Note: the PDK is modified. The flow below ran on ASAP7 with modified .lib files, in which the cells' delays, pin capacitances and power were randomly rescaled. The results are therefore not those of the original ASAP7. The other PDK files (.lef, .gds, wire RC) are unchanged.

$ cat src/rtl/serial_sub_8bit_if.sv
// serial_sub_8bit_if: start/done handshake and operand/result bus for serial_sub_8bit.
// V exists only when SERIAL_SUB_OVERFLOW_EN is defined.
interface serial_sub_8bit_if #(parameter int WIDTH = 8);
    logic             start;
    logic [WIDTH-1:0] A;
    logic [WIDTH-1:0] B;
    logic             Bin;
    logic             busy;
    logic             done;
    logic [WIDTH-1:0] Diff;
    logic             Bout;
`ifdef SERIAL_SUB_OVERFLOW_EN
    logic             V;
    modport master (output start, A, B, Bin, input busy, done, Diff, Bout, V);
    modport slave  (input start, A, B, Bin, output busy, done, Diff, Bout, V);
`else
    modport master (output start, A, B, Bin, input busy, done, Diff, Bout);
    modport slave  (input start, A, B, Bin, output busy, done, Diff, Bout);
`endif
endinterface

$ cat src/rtl/serial_sub_8bit.sv
// serial_sub_8bit: bit-serial A - B - Bin, LSB first, behind a start/done handshake.
// Optional signed-overflow output V under SERIAL_SUB_OVERFLOW_EN.
module serial_sub_8bit #(
    parameter int WIDTH = 8
) (
    input logic              clk,
    input logic              rst_n,
    serial_sub_8bit_if.slave bus
);
    localparam int CW = $clog2(WIDTH);
    typedef enum logic [1:0] {IDLE, SHIFT, DONE} state_t;
    state_t           r_state;
    logic [WIDTH-1:0] r_a;
    logic [WIDTH-1:0] r_b;
    logic [WIDTH-2:0] r_d;
    logic [WIDTH-1:0] r_diff;
    logic [CW-1:0]    r_cnt;
    logic             r_br;
    logic             r_busy;
    logic             r_done;
    logic             r_bout;
    logic             w_a;
    logic             w_b;
    logic             w_d;
    logic             w_br;
    logic             w_last;
    logic             w_accept;
    logic [WIDTH-1:0] w_res;
    assign w_a      = r_a[0];
    assign w_b      = r_b[0];
    assign w_d      = w_a ^ w_b ^ r_br;
    assign w_br     = (~w_a & w_b) | (~(w_a ^ w_b) & r_br);
    assign w_res    = {w_d, r_d};
    assign w_last   = r_cnt == CW'(WIDTH - 1);
    assign w_accept = bus.start && r_state != SHIFT;
    assign bus.busy = r_busy;
    assign bus.done = r_done;
    assign bus.Diff = r_diff;
    assign bus.Bout = r_bout;
`ifdef SERIAL_SUB_OVERFLOW_EN
    // operand MSBs are kept aside because the operand registers shift away
    logic r_v;
    logic r_am;
    logic r_bm;
    assign bus.V = r_v;
    always_ff @(posedge clk or negedge rst_n) begin
        if (!rst_n) begin
            r_v  <= 1'b0;
            r_am <= 1'b0;
            r_bm <= 1'b0;
        end else if (w_accept) begin
            r_am <= bus.A[WIDTH-1];
            r_bm <= bus.B[WIDTH-1];
        end else if (r_state == SHIFT && w_last) begin
            r_v <= (r_am != r_bm) && (w_res[WIDTH-1] != r_am);
        end
    end
`endif
    always_ff @(posedge clk or negedge rst_n) begin
        if (!rst_n) begin
            r_state <= IDLE;
            r_a     <= '0;
            r_b     <= '0;
            r_d     <= '0;
            r_diff  <= '0;
            r_cnt   <= '0;
            r_br    <= 1'b0;
            r_busy  <= 1'b0;
            r_done  <= 1'b0;
            r_bout  <= 1'b0;
        end else begin
            r_done <= 1'b0;
            if (w_accept) begin
                r_state <= SHIFT;
                r_a     <= bus.A;
                r_b     <= bus.B;
                r_br    <= bus.Bin;
                r_cnt   <= '0;
                r_busy  <= 1'b1;
            end else if (r_state == SHIFT) begin
                r_a   <= r_a >> 1;
                r_b   <= r_b >> 1;
                r_d   <= w_res[WIDTH-1:1];
                r_br  <= w_br;
                r_cnt <= r_cnt + 1'b1;
                if (w_last) begin
                    r_state <= DONE;
                    r_busy  <= 1'b0;
                    r_done  <= 1'b1;
                    r_diff  <= w_res;
                    r_bout  <= w_br;
                end
            end else begin
                r_state <= IDLE;
            end
        end
    end
endmodule

$ cat src/flat_wrapper.sv
// flat-port wrapper written by rule: the top's interface ports become plain ports
module serial_sub_8bit_flat 
#(
    parameter int WIDTH = 8
)
  (clk, rst_n, bus_start, bus_A, bus_B, bus_Bin, bus_busy, bus_done, bus_Diff, bus_Bout);
  serial_sub_8bit_if #(.WIDTH(WIDTH)) bus_i ();
  input logic clk;
  input logic rst_n;
  input wire logic [$bits(bus_i.start)-1:0] bus_start;
  input wire logic [$bits(bus_i.A)-1:0] bus_A;
  input wire logic [$bits(bus_i.B)-1:0] bus_B;
  input wire logic [$bits(bus_i.Bin)-1:0] bus_Bin;
  output wire logic [$bits(bus_i.busy)-1:0] bus_busy;
  output wire logic [$bits(bus_i.done)-1:0] bus_done;
  output wire logic [$bits(bus_i.Diff)-1:0] bus_Diff;
  output wire logic [$bits(bus_i.Bout)-1:0] bus_Bout;
  assign bus_i.start = bus_start;
  assign bus_i.A = bus_A;
  assign bus_i.B = bus_B;
  assign bus_i.Bin = bus_Bin;
  assign bus_busy = bus_i.busy;
  assign bus_done = bus_i.done;
  assign bus_Diff = bus_i.Diff;
  assign bus_Bout = bus_i.Bout;
  serial_sub_8bit #(.WIDTH(WIDTH)) u_core (.clk(clk), .rst_n(rst_n), .bus(bus_i));
endmodule
$ cat config.mk
export PLATFORM = asap7
export DESIGN_NAME = serial_sub_8bit_flat
export DESIGN_NICKNAME = d
export VERILOG_FILES = /design/src/rtl/serial_sub_8bit_if.sv /design/src/rtl/serial_sub_8bit.sv /design/src/flat_wrapper.sv
export SDC_FILE = /design/constraint.sdc
export NUM_CORES = 1
export LEC_CHECK = 0
export BUFFER_PORTS_ARGS = -buffer_cell BUFx2_ASAP7_75t_R
export CORE_MARGIN = 1.5
export CORE_UTILIZATION = 50
export CORNER = TC
export DETAILED_ROUTE_END_ITERATION = 16
export GPL_ROUTABILITY_DRIVEN = 0
export PLACE_DENSITY = 0.76
export SYNTH_ARGS = -nofsm -noshare
export SYNTH_HDL_FRONTEND = slang
export SYNTH_SLANG_ARGS = --single-unit
export TC_NLDM_LIB_FILES = /design/modified/asap7sc7p5t_AO_RVT_TT_nldm_211120.lib /design/modified/asap7sc7p5t_INVBUF_RVT_TT_nldm_220122.lib /design/modified/asap7sc7p5t_OA_RVT_TT_nldm_211120.lib /design/modified/asap7sc7p5t_SIMPLE_RVT_TT_nldm_211120.lib /design/modified/asap7sc7p5t_SEQ_RVT_TT_nldm_220123.lib
export TNS_END_PERCENT = 30
$ cat constraint.sdc
# times in ps, capacitances in fF
create_clock -name clk -period 230 [get_ports clk]
set_input_delay 23 -clock clk [delete_from_list [all_inputs] [get_ports clk]]
set_output_delay 23 -clock clk [all_outputs]
set_load 2 [all_outputs]
$ cat asap7_excerpts/config.mk
# Some lines of asap7/config.mk
# A value set with ?= is a default, which the design's own settings replace.
export DONT_USE_CELLS          = *x1p*_ASAP7* *xp*_ASAP7*
export DONT_USE_CELLS          += SDF* ICG*
export PLACE_DENSITY ?= 0.60
export MIN_ROUTING_LAYER       ?= M2
export MIN_CLK_ROUTING_LAYER   ?= M4
export MAX_ROUTING_LAYER       ?= M7
$ cat asap7_excerpts/tech.lef
# Some lines of asap7/lef/asap7_tech_1x_201209.lef
LAYER M2
  TYPE ROUTING ;
  DIRECTION HORIZONTAL ;
  WIDTH 0.018 ;
  PITCH 0.045 0.036 ;
END M2
LAYER M3
  TYPE ROUTING ;
  DIRECTION VERTICAL ;
  PITCH 0.036 ;
  WIDTH 0.018 ;
END M3
LAYER M4
  TYPE ROUTING ;
  DIRECTION HORIZONTAL ;
  PITCH 0.048 ;
  WIDTH 0.024 ;
END M4
LAYER M5
  TYPE ROUTING ;
  DIRECTION VERTICAL ;
  PITCH 0.048 ;
  WIDTH 0.024 ;
END M5
LAYER M6
  TYPE ROUTING ;
  DIRECTION HORIZONTAL ;
  PITCH 0.064 ;
  WIDTH 0.032 ;
END M6
LAYER M7
  TYPE ROUTING ;
  DIRECTION VERTICAL ;
  PITCH 0.064 ;
  WIDTH 0.032 ;
  TYPE ROUTING ;
  DIRECTION VERTICAL ;
END M7
# Some lines of asap7/lef/asap7sc7p5t_28_R_1x_220121a.lef
SITE asap7sc7p5t
  CLASS CORE ;
  SIZE 0.054 BY 0.270 ;
END asap7sc7p5t
$ cat asap7_excerpts/setRC.tcl
# Some lines of asap7/setRC.tcl
# kohm/um and fF/um, for estimates until the routed wires are extracted.
set_layer_rc -layer M2 -resistance 4.62311E-02 -capacitance 1.84542E-01
set_layer_rc -layer M3 -resistance 3.63251E-02 -capacitance 1.53955E-01
set_layer_rc -layer M4 -resistance 2.03083E-02 -capacitance 1.89434E-01
set_layer_rc -layer M5 -resistance 1.93005E-02 -capacitance 1.71593E-01
set_layer_rc -layer M6 -resistance 1.18619E-02 -capacitance 1.76146E-01
set_layer_rc -layer M7 -resistance 1.25311E-02 -capacitance 1.47030E-01
set_wire_rc -signal -resistance 3.23151E-02 -capacitance 1.73323E-01
set_wire_rc -clock -resistance 5.13971E-02 -capacitance 1.44549E-01
$ cat asap7_excerpts/modified/cells.lib
/* modified .lib: these are not the original PDK's values */
/* An excerpt, not the whole library; the values are the modified ones that the flow read. Cells:
   for some kinds of gate, the type with the most instances after synthesis (run 1). Some cells of
   the worst setup path after synthesis (run 1) are included. Some of that path's arcs have their
   delay table, with only the index points near the path's slews and loads. Of an arc's conditions,
   only those that set its delay on the path are kept. The other tables are samples, cut to their
   first index points. Units and nominal conditions, the same in each file, are given once. Other
   cells, attributes and tables are omitted. */
/* /design/modified/asap7sc7p5t_AO_RVT_TT_nldm_211120.lib (modified) */
library (asap7sc7p5t_AO_RVT_TT_nldm_211120) {
  delay_model : table_lookup;
  capacitive_load_unit (1,ff);
  leakage_power_unit : "1pW";
  time_unit : "1ps";
  voltage_unit : "1V";
  input_threshold_pct_fall : 50;
  input_threshold_pct_rise : 50;
  nom_voltage : 0.7;
  output_threshold_pct_fall : 50;
  output_threshold_pct_rise : 50;
  slew_lower_threshold_pct_fall : 10;
  slew_lower_threshold_pct_rise : 10;
  slew_upper_threshold_pct_fall : 90;
  slew_upper_threshold_pct_rise : 90;
  lu_table_template (delay_template_7x7_x1) {
    variable_1 : input_net_transition;
    variable_2 : total_output_net_capacitance;
  }
  power_lut_template (power_template_7x7_x1) {
    variable_1 : input_transition_time;
    variable_2 : total_output_net_capacitance;
  }
  cell (AO221x1_ASAP7_75t_R) {
    area : 0.1458;
    leakage_power () {
      value : 84.7311;
    }
    pin (Y) {
      direction : output;
      function : "(A1 * A2) + (B1 * B2) + (C)";
      timing () {
        related_pin : "A1";
        timing_sense : positive_unate;
        timing_type : combinational;
        cell_rise (delay_template_7x7_x1) {
          index_1 ("5, 10");
          index_2 ("0.72, 1.44, 2.88");
          values ( \
            "16.2612, 18.6779, 22.8214", \
            "17.1762, 19.5907, 23.7339" \
          );
        }
      }
      internal_power () {
        related_pin : "C";
        when : "(!A1 * !A2 * !B1 * !B2)";
        rise_power (power_template_7x7_x1) {
          index_1 ("5, 10");
          index_2 ("0.72, 1.44, 2.88");
          values ( \
            "0.100015, 0.104036, 0.107811", \
            "0.0976117, 0.101461, 0.105502" \
          );
        }
      }
    }
    pin (A1) {
      direction : input;
      capacitance : 0.651236;
    }
    pin (A2) {
      direction : input;
      capacitance : 0.603896;
    }
    pin (B1) {
      direction : input;
      capacitance : 0.714614;
    }
    pin (B2) {
      direction : input;
      capacitance : 0.669237;
    }
    pin (C) {
      direction : input;
      capacitance : 0.664688;
    }
  }
}
/* /design/modified/asap7sc7p5t_INVBUF_RVT_TT_nldm_220122.lib (modified) */
library (asap7sc7p5t_INVBUF_RVT_TT_nldm_211120) {
  lu_table_template (delay_template_7x7_x1) {
    variable_1 : input_net_transition;
    variable_2 : total_output_net_capacitance;
  }
  cell (BUFx2_ASAP7_75t_R) {
    area : 0.0729;
    leakage_power () {
      value : 54.5704;
    }
    pin (Y) {
      direction : output;
      function : "A";
    }
    pin (A) {
      direction : input;
      capacitance : 0.59305;
    }
  }
  cell (BUFx6f_ASAP7_75t_R) {
    area : 0.1458;
    pin (Y) {
      direction : output;
      function : "A";
      timing () {
        related_pin : "A";
        timing_sense : positive_unate;
        timing_type : combinational;
        cell_fall (delay_template_7x7_x1) {
          index_1 ("5, 10, 20");
          index_2 ("2.88, 5.76, 11.52, 23.04");
          values ( \
            "16.6486, 19.0095, 22.9573, 30.0041", \
            "18.5701, 20.933, 24.8888, 31.9464", \
            "22.3234, 24.6528, 28.609, 35.6498" \
          );
        }
      }
    }
    pin (A) {
      direction : input;
      capacitance : 1.33519;
    }
  }
  cell (INVx1_ASAP7_75t_R) {
    area : 0.04374;
    leakage_power () {
      value : 30.1837;
    }
    pin (Y) {
      direction : output;
      function : "!A";
      timing () {
        related_pin : "A";
        timing_sense : negative_unate;
        timing_type : combinational;
        cell_rise (delay_template_7x7_x1) {
          index_1 ("5, 10");
          index_2 ("0.72, 1.44");
          values ( \
            "4.76593, 6.79046", \
            "6.00256, 8.01497" \
          );
        }
      }
    }
    pin (A) {
      direction : input;
      capacitance : 0.725316;
    }
  }
}
/* /design/modified/asap7sc7p5t_OA_RVT_TT_nldm_211120.lib (modified) */
library (asap7sc7p5t_OA_RVT_TT_nldm_211120) {
  lu_table_template (delay_template_7x7_x1) {
    variable_1 : input_net_transition;
    variable_2 : total_output_net_capacitance;
  }
  power_lut_template (power_template_7x7_x1) {
    variable_1 : input_transition_time;
    variable_2 : total_output_net_capacitance;
  }
  cell (OA21x2_ASAP7_75t_R) {
    area : 0.10206;
    leakage_power () {
      value : 138.701;
    }
    pin (Y) {
      direction : output;
      function : "(A1 * B) + (A2 * B)";
      timing () {
        related_pin : "B";
        timing_sense : positive_unate;
        timing_type : combinational;
        when : "(A1 * !A2)";
        cell_fall (delay_template_7x7_x1) {
          index_1 ("10, 20");
          index_2 ("1.44, 2.88");
          values ( \
            "18.1488, 21.0441", \
            "21.6383, 24.5336" \
          );
        }
      }
      internal_power () {
        related_pin : "B";
        when : "(!A1 * A2)";
        rise_power (power_template_7x7_x1) {
          index_1 ("5, 10");
          index_2 ("1.44, 2.88");
          values ( \
            "0.114993, 0.12055", \
            "0.112542, 0.117931" \
          );
        }
      }
    }
    pin (A1) {
      direction : input;
      capacitance : 0.610152;
    }
    pin (A2) {
      direction : input;
      capacitance : 0.64338;
    }
    pin (B) {
      direction : input;
      capacitance : 0.629919;
    }
  }
}
/* /design/modified/asap7sc7p5t_SIMPLE_RVT_TT_nldm_211120.lib (modified) */
library (asap7sc7p5t_SIMPLE_RVT_TT_nldm_211120) {
  lu_table_template (delay_template_7x7_x1) {
    variable_1 : input_net_transition;
    variable_2 : total_output_net_capacitance;
  }
  cell (AND3x1_ASAP7_75t_R) {
    area : 0.08748;
    leakage_power () {
      value : 59.4484;
    }
    pin (Y) {
      direction : output;
      function : "(A * B * C)";
      timing () {
        related_pin : "A";
        timing_sense : positive_unate;
        timing_type : combinational;
        cell_rise (delay_template_7x7_x1) {
          index_1 ("5, 10, 20");
          index_2 ("0.72, 1.44, 2.88");
          values ( \
            "14.4561, 16.9525, 21.2218", \
            "15.3113, 17.8389, 22.0592", \
            "17.203, 19.6579, 23.9197" \
          );
        }
      }
    }
    pin (A) {
      direction : input;
      capacitance : 0.548472;
    }
    pin (B) {
      direction : input;
      capacitance : 0.514304;
    }
    pin (C) {
      direction : input;
      capacitance : 0.51363;
    }
  }
  cell (FAx1_ASAP7_75t_R) {
    area : 0.20412;
    leakage_power () {
      value : 152.776;
    }
    pin (CON) {
      direction : output;
      function : "(!A * !B) + (!A * !CI) + (!B * !CI)";
      timing () {
        related_pin : "A";
        timing_sense : negative_unate;
        timing_type : combinational;
        cell_rise (delay_template_7x7_x1) {
          index_1 ("5, 10, 20");
          index_2 ("0.72, 1.44");
          values ( \
            "19.235, 24.8775", \
            "20.8372, 26.5336", \
            "23.7042, 29.3934" \
          );
        }
      }
    }
    pin (SN) {
      direction : output;
      function : "(A * B * !CI) + (A * !B * CI) + (!A * B * CI) + (!A * !B * !CI)";
    }
    pin (A) {
      direction : input;
      capacitance : 1.82696;
    }
    pin (B) {
      direction : input;
      capacitance : 1.99671;
    }
    pin (CI) {
      direction : input;
      capacitance : 1.49446;
    }
  }
  cell (NAND2x1_ASAP7_75t_R) {
    area : 0.08748;
    leakage_power () {
      value : 49.2672;
    }
    pin (Y) {
      direction : output;
      function : "(!A) + (!B)";
      timing () {
        related_pin : "A";
        timing_sense : negative_unate;
        timing_type : combinational;
        cell_rise (delay_template_7x7_x1) {
          index_1 ("5, 10");
          index_2 ("0.72, 1.44");
          values ( \
            "8.40545, 10.8065", \
            "9.79493, 12.2747" \
          );
        }
      }
    }
    pin (A) {
      direction : input;
      capacitance : 0.930772;
    }
    pin (B) {
      direction : input;
      capacitance : 0.930911;
    }
  }
  cell (NOR2x1_ASAP7_75t_R) {
    area : 0.08748;
    leakage_power () {
      value : 36.9283;
    }
    pin (Y) {
      direction : output;
      function : "(!A * !B)";
      timing () {
        related_pin : "A";
        timing_sense : negative_unate;
        timing_type : combinational;
        cell_rise (delay_template_7x7_x1) {
          index_1 ("5, 10");
          index_2 ("0.72, 1.44, 2.88");
          values ( \
            "7.50189, 9.76969, 14.2373", \
            "8.71725, 11.003, 15.4938" \
          );
        }
      }
    }
    pin (A) {
      direction : input;
      capacitance : 1.17159;
    }
    pin (B) {
      direction : input;
      capacitance : 1.1901;
    }
  }
  cell (OR2x2_ASAP7_75t_R) {
    area : 0.08748;
    pin (Y) {
      direction : output;
      function : "(A) + (B)";
      timing () {
        related_pin : "B";
        timing_sense : positive_unate;
        timing_type : combinational;
        cell_fall (delay_template_7x7_x1) {
          index_1 ("10, 20, 40, 80");
          index_2 ("1.44, 2.88, 5.76");
          values ( \
            "25.7856, 29.4491, 35.5421", \
            "29.2342, 32.8983, 38.9965", \
            "35.5947, 39.3138, 45.443", \
            "44.5709, 48.456, 54.7788" \
          );
        }
      }
    }
    pin (A) {
      direction : input;
      capacitance : 0.602993;
    }
    pin (B) {
      direction : input;
      capacitance : 0.619709;
    }
  }
  cell (OR5x1_ASAP7_75t_R) {
    area : 0.11664;
    leakage_power () {
      value : 35.3382;
    }
    pin (Y) {
      direction : output;
      function : "(A) + (B) + (C) + (D) + (E)";
      timing () {
        related_pin : "E";
        timing_sense : positive_unate;
        timing_type : combinational;
        cell_fall (delay_template_7x7_x1) {
          index_1 ("10, 20");
          index_2 ("0.72, 1.44");
          values ( \
            "49.7872, 54.6246", \
            "51.8038, 56.6468" \
          );
        }
      }
    }
    pin (A) {
      direction : input;
      capacitance : 0.614827;
    }
    pin (B) {
      direction : input;
      capacitance : 0.558904;
    }
    pin (C) {
      direction : input;
      capacitance : 0.556927;
    }
    pin (D) {
      direction : input;
      capacitance : 0.557677;
    }
    pin (E) {
      direction : input;
      capacitance : 0.602073;
    }
  }
  cell (TIEHIx1_ASAP7_75t_R) {
    area : 0.04374;
    leakage_power () {
      value : 0.68393;
    }
    pin (H) {
      direction : output;
      function : "1";
    }
  }
}
/* /design/modified/asap7sc7p5t_SEQ_RVT_TT_nldm_220123.lib (modified) */
library (asap7sc7p5t_SEQ_RVT_TT_nldm_220123) {
  lu_table_template (delay_template_7x7) {
    variable_1 : input_net_transition;
    variable_2 : total_output_net_capacitance;
  }
  power_lut_template (passive_power_template_7x1) {
    variable_1 : input_transition_time;
  }
  cell (DFFASRHQNx1_ASAP7_75t_R) {
    area : 0.37908;
    leakage_power () {
      value : 187.561;
    }
    pin (QN) {
      direction : output;
      function : "IQN";
      timing () {
        related_pin : "CLK";
        timing_sense : non_unate;
        timing_type : rising_edge;
        cell_fall (delay_template_7x7) {
          index_1 ("5, 10");
          index_2 ("2.88, 5.76");
          values ( \
            "57.8058, 69.355", \
            "59.293, 70.8421" \
          );
        }
      }
    }
    pin (CLK) {
      direction : input;
      capacitance : 0.430496;
      internal_power () {
        when : "(!D * !RESETN * !SETN * !QN)";
        rise_power (passive_power_template_7x1) {
          index_1 ("5, 10, 20");
          values ( \
            "0.141517, 0.139977, 0.137391" \
          );
        }
      }
    }
    pin (D) {
      direction : input;
      capacitance : 0.522361;
    }
    pin (RESETN) {
      direction : input;
      capacitance : 0.688005;
    }
    pin (SETN) {
      direction : input;
      capacitance : 1.00389;
    }
    ff (IQN,IQNN) {
      clear : "!SETN";
      clocked_on : "CLK";
      next_state : "!D";
      preset : "!RESETN";
    }
  }
}
Results with the modified .lib:
The excerpt's cells in the synthesized netlist (run 1)
- cells by type (cell ; number ; total area (um^2)):
    DFFASRHQNx1 ; 40 ; 15.163
    INVx1 ; 39 ; 1.706
    OA21x2 ; 30 ; 3.062
    NOR2x1 ; 16 ; 1.400
    AO221x1 ; 14 ; 2.041
    OR5x1 ; 9 ; 1.050
    BUFx2 ; 8 ; 0.583
    AND3x1 ; 4 ; 0.350
    NAND2x1 ; 4 ; 0.350
    BUFx6f ; 2 ; 0.292
    OR2x2 ; 2 ; 0.175
    FAx1 ; 1 ; 0.204
    TIEHIx1 ; 1 ; 0.044
    types not in the excerpt (8) ; 26 ; 3.033
    all cells ; 196 ; 29.452

Cell delays on the worst setup path before layout (run 1)
Ideal clock, no wire load.
- kind: reg2reg
- clock arrival at the launching flip-flop: 0.0 ps
- arcs (cell ; arc ; transitions ; input transition (ps) ; load (fF) ; arc delay (ps) ; output arrival (ps)):
    DFFASRHQNx1 ; CLK->QN ; rise->fall ; 0.0 ; 3.50 ; 58.8 ; 58.8
    OR2x2 ; B->Y ; fall->fall ; 36.2 ; 1.34 ; 34.1 ; 92.9
    BUFx6f ; A->Y ; fall->fall ; 12.3 ; 5.92 ; 21.9 ; 114.8
    OR5x1 ; E->Y ; fall->fall ; 12.0 ; 0.62 ; 49.5 ; 164.4
    OA21x2 ; B->Y ; fall->fall ; 16.5 ; 0.52 ; 18.6 ; 183.0
- arrival: 183.0 ps
- data required time: 222.9 ps
- setup slack: 40.0 ps

Results with the modified .lib:
==> metrics.md, run 1 <==
| Metric | Value |
|---|---|
| Synthesis-stage register bit count | `40` |
| Leading cell type in the layout, fill and taps excluded | `BUFx2` |
| Critical path buffers and inverters | `1` |
| Pwr Total | `approximately 840 uW` |
| # diodes | `0` |
| Detailed placer's ending HPWL | `378 um` |
| Rows | `27` |
| Via Count | `2132` |
| CTS Buf Count | `5` |
| Post-place instance area | `34.5 sq um` |
| Fin crit period | `202 ps` |
| Status | `complete, no violations` |
| Clock-pin slew on the worst setup and hold paths | `40 ps` |
| Die area | `114 sq um` |
| Via density | `between 6 and 7` |
| Slew HR | `42.3%` |
| Final layout net count | `between 300 and 400` |
| Die height | `10.7 um` |
| Min-Delay Path Class | `in -> async` |
| First-pass GRT wire length | `874 um` |
| Setup crit start kind | `flip-flop` |
| # DRC | `0` |
| Post-route setup TNS | `0 ps` |
| Pin count of the biggest net entering global routing | `41` |
| Reg2Reg Launch Point | `u_core.r_state[1]` |
| Setup Skew | `6.28 ps` |
| Cell taking the most area after synthesis | `DFFASRHQNx1` |
| Worst vdd ir | `5.38 mV` |
| Pwr dens | `23000 nW/um^2` |
| Worst-path cell chain | `NAND2x1, BUFx3, OA211x2` |
| Post-CTS Setup Inserts | `0` |
| WL final | `538 um` |
| Post-Layout Inst Area | `about 36 sq um` |
| Layout Area Growth over Synthesis | `23.8%` |
| Worst R2R Path Depth | `3` |
| Port Buffer Count | `30` |
| Initial core utilization | `53.1%` |
| Drt pass-1 iters | `4` |
| H-Tree Depth | `2` |
| Die W | `10.7 um` |
| RSZ-0062 raised after global routing | `false` |
| Placed insts | `about 310` |
| Grt ovf | `0` |
| Post-synth top area share | `between 50% and 60%` |
| Peak fanout along the critical path | `17` |
| FMAX | `4.94 GHz` |
| Root buf cell | `BUFx2` |
| Critical Setup Path Class | `reg -> reg` |
| Layout cell share with drive strength beyond 1 | `37.2%` |
| Arrival @ worst endpoint | `244 ps` |
| I/O Pins | `31` |
| Clk Latency, worst-skew pair | `slightly below 60 ps` |
| Hold Vio Cnt, Final | `0` |
| Syn Inst Count | `slightly below 200` |
| WL/cell | `1.59 um` |
| Worst-Margin Slew | `around 180 ps` |
| Core ar. | `55.5 sq um` |
| Clk sinks | `40` |
| Synth Cell Area | `about 29 sq um` |
| Seq/Total Area, Yosys | `51.5%` |
| Global Route Usage Sum | `6.03%` |
| Slew Limit Fails | `0` |
| Max cap viols | `0` |
| Reg-to-reg endpoint | `u_core.r_a[7]` |
| CTS tree | `done` |
| Leakage power | `around 13 nW` |
| Synth cell types | `21` |
| Deepest clock path buffer count | `2` |
| Critical path's largest stage delay | `84 ps` |
| Fin crit share | `between 80% and 90%` |
| Setup crit end kind | `flip-flop` |
| Vias in the first global route | `1938` |
| Family with the most delay on the worst path | `flip-flops` |
| Synth warn | `1` |
| Commonest non-fill, non-tap cells in the layout | `BUFx2 (53), DFFASRHQNx1 (40), TIEHIx1 (40)` |
| Final setup vio count | `0` |
| Syn_area_per_cell | `about 0.15 sq um` |
| Top cells by area, synth | `DFFASRHQNx1 (51%), OA21x2 (10%), AO221x1 (6.9%)` |
| Routed Antenna Nets | `0` |
| Data required, critical path | `272 ps` |
| 1st-iter DRT viols | `just over 70` |
| R2R Setup Slk | `about 28 ps` |
| Slowest CP cell | `DFFASRHQNx1` |
| Layout Cells excl Fill | `339` |
[final cells by class]
| type | instances | area [sq um] |
|---|---|---|
| Sequential cell | 40 | 15.2 |
| Tie cell | 40 | 1.75 |
| Clock inverter | 2 | 0.146 |
| Fill cell | 314 | 19.1 |
| Clock buffer | 6 | 0.539 |
| Tap cell | 54 | 1.57 |
| Timing Repair Buffer | 57 | 4.34 |
| Multi-Input combinational cell | 99 | 11.1 |
| Inverter | 41 | 1.82 |
[flip-flops by register name (all words and copies together) (netlist names)]
register         flops
u_core.r_a           8
u_core.r_br          1
u_core.bus.Bout      1
u_core.r_b           8
u_core.r_state       2
u_core.bus.busy      1
u_core.bus.Diff      8
u_core.r_d           7
u_core.r_cnt         3
u_core.bus.done      1
[worst max-delay path by stage]
stage	slack, ps	start	depth (start not counted)	endpoint
after floorplan	40	u_core.r_cnt[1]	4	u_core.bus.Diff[6]
after global placement	36	u_core.r_br	4	u_core.bus.Diff[7]
after detailed placement	32	u_core.r_br	4	u_core.bus.Diff[7]
after CTS	29	u_core.r_br	4	u_core.bus.Diff[7]
after global routing	25	u_core.r_br	4	u_core.bus.Diff[7]
final	28	u_core.r_state[1]	3	u_core.r_a[7]
[layer usage]
metal  GRT usage [%]  routed length, um  vias to the layer above  part of all wire [%]
M2              13.4                203                     1152                    38
M5              2.48                 30                        0                   5.6
M1                 -                  -                      795                     -
M6                 0                  0                        0                     0
M3              11.4                251                      156                    47
M4              2.22                 53                       29                   9.9
M7                 0                  0                        -                     0
[logic make-up (layout without fill, tap and decap cells)]
logic type | Yosys count | after routing | synth area share, %
AO/OA/AOI/OAI | 61 | 61 | 25.0
adder cells (fa/ha/maj) | 1 | 1 | 0.693
buffers and inverters | 56 | 106 | 10.6
flip-flops | 40 | 40 | 51.5
other | 1 | 40 | 0.149
AND/OR/NAND/NOR | 37 | 37 | 12.0
[synthesized netlist by cell type]
library cell and instances:
BUFx3 5, OA31x2 2, BUFx6f 2, NOR2x1 16, NAND2x1 4, DFFASRHQNx1 40
OR5x1 9, BUFx2 8, FAx1 1, INVx2 2, AND4x1 2, AO221x1 14
AND3x1 4, AO31x2 3, OR2x2 2, INVx1 39, AOI21x1 1, AO21x1 9
OA211x2 2, OA21x2 30, TIEHIx1 1
[what timing repair did]
action,CTS,global route
endpoints found under the hold margin,17,7
gates resized for setup,0,0
hold buffers,17,1
[per-stage QoR]
| step | util (%) | hold WS [ps] | worst slack (ps) |
|---|---|---|---|
| 2_1_floorplan | - | 4.80 | 40.0 |
| 3_3_place_gp | 62.1 | 49.1 | 35.8 |
| 3_5_place_dp | 62.1 | 50.1 | 32.2 |
| 4_1_cts | 65.5 | 0.286 | 29.1 |
| 5_1_grt | 65.7 | 3.89 | 24.6 |
| 6_report | 65.7 | 7.41 | 27.5 |
[report_power, final]
| group | internal, mW | switching (mW) |
|---|---|---|
| registers | 0.188 | 0.0679 |
| logic | 0.212 | 0.267 |
| clock network | 0.0362 | 0.0671 |
Power figures use the tool's default switching activity.
==> run 2, diff against run 1 <==
--- a/config.mk
+++ b/config.mk
@@ -5,7 +5,7 @@
 export SDC_FILE = /design/constraint.sdc
 export NUM_CORES = 1
 export LEC_CHECK = 0
-export BUFFER_PORTS_ARGS = -buffer_cell BUFx2_ASAP7_75t_R
+export BUFFER_PORTS_ARGS = -buffer_cell BUFx3_ASAP7_75t_R
 export CORE_MARGIN = 1.5
 export CORE_UTILIZATION = 50
 export CORNER = TC
Results with the modified .lib:
==> run 2 against run 1 <==
The run now ends with negative hold slack unresolved; register-to-register slack lost 2 ps; setup slack lost 1.9 ps; first-iteration DRC count shrank 13%; sequential share of layout area shrank 0.46 points; combinational power grew 2%; flip-flop and latch count is the same; largest cell class unchanged; count of clock-buffer cells in the layout grew 2; via count shrank 2.8%; die area is the same; hold slack lost 9.0 ps.
==> metrics.md, run 2 (synthesis results as in run 1) <==
| Metric | Value |
|---|---|
| Cts hold-fix bufs | `18 (+1)` |
| Slew Limit Fails | `0 (unchanged)` |
| Clk sinks | `40 (unchanged)` |
| Core ar. | `55.5 sq um (unchanged)` |
| Fin crit period | `204 ps (+1.95 ps)` |
| First-pass GRT wire length | `893 um (+2.2%)` |
| Die area | `114 sq um (unchanged)` |
| Min-Delay Path Class | `in -> async` |
| Pin count of the biggest net entering global routing | `41 (unchanged)` |
| Global Route Usage Sum | `6.14% (+0.11 points)` |
| Routed Antenna Nets | `0 (unchanged)` |
| Pwr dens | `23000 nW/um^2 (-0.19%)` |
| Pre-CTS setup slack | `31.6 ps (-0.628 ps)` |
| Data required, critical path | `284 ps (+12 ps)` |
| Setup crit start kind | `flip-flop` |
| CTS tree | `done` |
| Leakage power | `13.8 nW (+3.0%)` |
| Commonest non-fill, non-tap cells in the layout | `DFFASRHQNx1 (40), TIEHIx1 (40), INVx1 (39)` |
| Die height | `10.7 um (unchanged)` |
| Via Count | `2073 (-2.8%)` |
| Hold WS | `-1.60 ps (-9.01 ps)` |
| Setup WS post-layout | `25.6 ps (-1.95 ps)` |
| FMAX | `4.89 GHz (-0.95%)` |
| Fin crit share | `88.9% (+0.85 points)` |
| Via density | `6.13 (-2.5%)` |
| WL/cell | `1.59 um (+0.48%)` |
| Grt ovf | `0 (unchanged)` |
| Slew HR | `63.0% (+21 points)` |
| Port Buffer Count | `30 (unchanged)` |
| Post-cts sizing count | `0 (unchanged)` |
| CP Launch Point | `u_core.r_br` |
| # DRC | `0 (unchanged)` |
| Die W | `10.7 um (unchanged)` |
| RSZ-0062 raised after global routing | `false` |
| Setup crit end kind | `flip-flop` |
| H-Tree Depth | `2 (unchanged)` |
| CTS Buf Count | `5 (unchanged)` |
| I/O Pins | `31 (unchanged)` |
| Worst-Margin Slew | `119 ps (-66.0 ps)` |
| Final layout net count | `304 (-0.33%)` |
| Deepest clock path buffer count | `2 (unchanged)` |
| Drt pass-1 iters | `6 (+2)` |
| Critical Setup Path Class | `reg -> reg` |
| Vias in the first global route | `1971 (+1.7%)` |
| Worst vdd ir | `5.74 mV (+6.7%)` |
| Clk Latency, worst-skew pair | `56 ps (about the same)` |
| Post-CTS Setup Inserts | `0 (unchanged)` |
| # diodes | `0 (unchanged)` |
| Peak fanout along the critical path | `2 (-15)` |
| WL final | `539 um (+0.19%)` |
| Rows | `27 (unchanged)` |
| Layout Area Growth over Synthesis | `25.1%` |
| Final setup vio count | `0 (unchanged)` |
| Layout cell share with drive strength beyond 1 | `37.0% (-0.22 points)` |
| Worst-path cell chain | `INVx1, FAx1, OR5x1, OA21x2` |
| Failing checks | `negative hold slack` |
| Arrival @ worst endpoint | `258 ps (+14 ps)` |
| Post-route setup TNS | `0 ps (unchanged)` |
| Post-layout util | `66.4% (+0.74 points)` |
| Detailed placer's ending HPWL | `374 um (-1.1%)` |
| Setup Skew | `4.99 ps (-1.30 ps)` |
| Slowest CP cell | `DFFASRHQNx1` |
| R2R Setup Slk | `26 ps (-2 ps)` |
| 1st-iter DRT viols | `63 (-13%)` |
| Root buf cell | `BUFx2` |
| # fillers | `318 (+1.3%)` |
| Clock-pin slew on the worst setup and hold paths | `35 ps (-5 ps)` |
| Max cap viols | `0 (unchanged)` |
| Critical path's largest stage delay | `61 ps (-23 ps)` |
| Reg2Reg Launch Point | `u_core.r_br` |
| Status | `finished with violations` |
| Hold Vio Cnt, Final | `11 (+11)` |
| Initial core utilization | `53.1% (unchanged)` |
run 2: path summary, 6_finish.rpt:
| path | endpoint | cells past startpoint |
|---|---|---|
| worst max-delay path | u_core.bus.Diff[7] | 4 |
| worst min-delay path | u_core.r_cnt[1] | 2 |
| worst max register to register | u_core.bus.Diff[7] | 4 |
| worst min register to register | u_core.bus.busy | 1 |
| max in group asynchronous | u_core.r_a[0] | 2 |
| min in group clk | u_core.r_a[6] | 3 |
run 2: metal layers:
metal	vias up	GRT usage, %	wire length (um)
M7	-	0	0
M5	0	2.45	28
M2	1110	13.6	197
M4	29	2.22	55
M6	0	0	0
M1	793	-	-
M3	141	11.8	258
run 2: stage by stage:
stage | area (sq um) | std cells | total power [mW]
after detailed placement | 34.9 | 312 | 0.743
after floorplan | 31.2 | 235 | 0.655
after CTS | 36.9 | 338 | 0.849
after global routing | 36.9 | 338 | 0.887
final | 36.9 | 338 | 0.847
after global placement | 34.9 | 312 | 0.736
run 2: worst max-delay path: cells and delay by family, from the launching register on:
family                     cells  cell delay [ps]
DFF                            1               61
and+or+nand+nor                1               56
adders and majority gates      1               52
AOI/OAI and AO/OA              1               19
buffers and inverters          1               14
run 2: final cells by class:
type	instances	area, sq um	share of cell area, %
tie cells	40	1.75	4.75
repair buffers	56	4.75	12.9
inverters	41	1.82	4.94
multi-input cells	99	11.1	30.1
flip-flops and latches	40	15.2	41.1
well taps	54	1.57	4.27
clock buffers	8	0.685	1.86
run 2: where the power goes:
part           total, mW  switching, mW  internal, mW  leakage, nW
clock network      0.102         0.0614        0.0409        0.286
registers          0.253         0.0651         0.188         4.68
logic              0.491          0.269         0.223         8.84
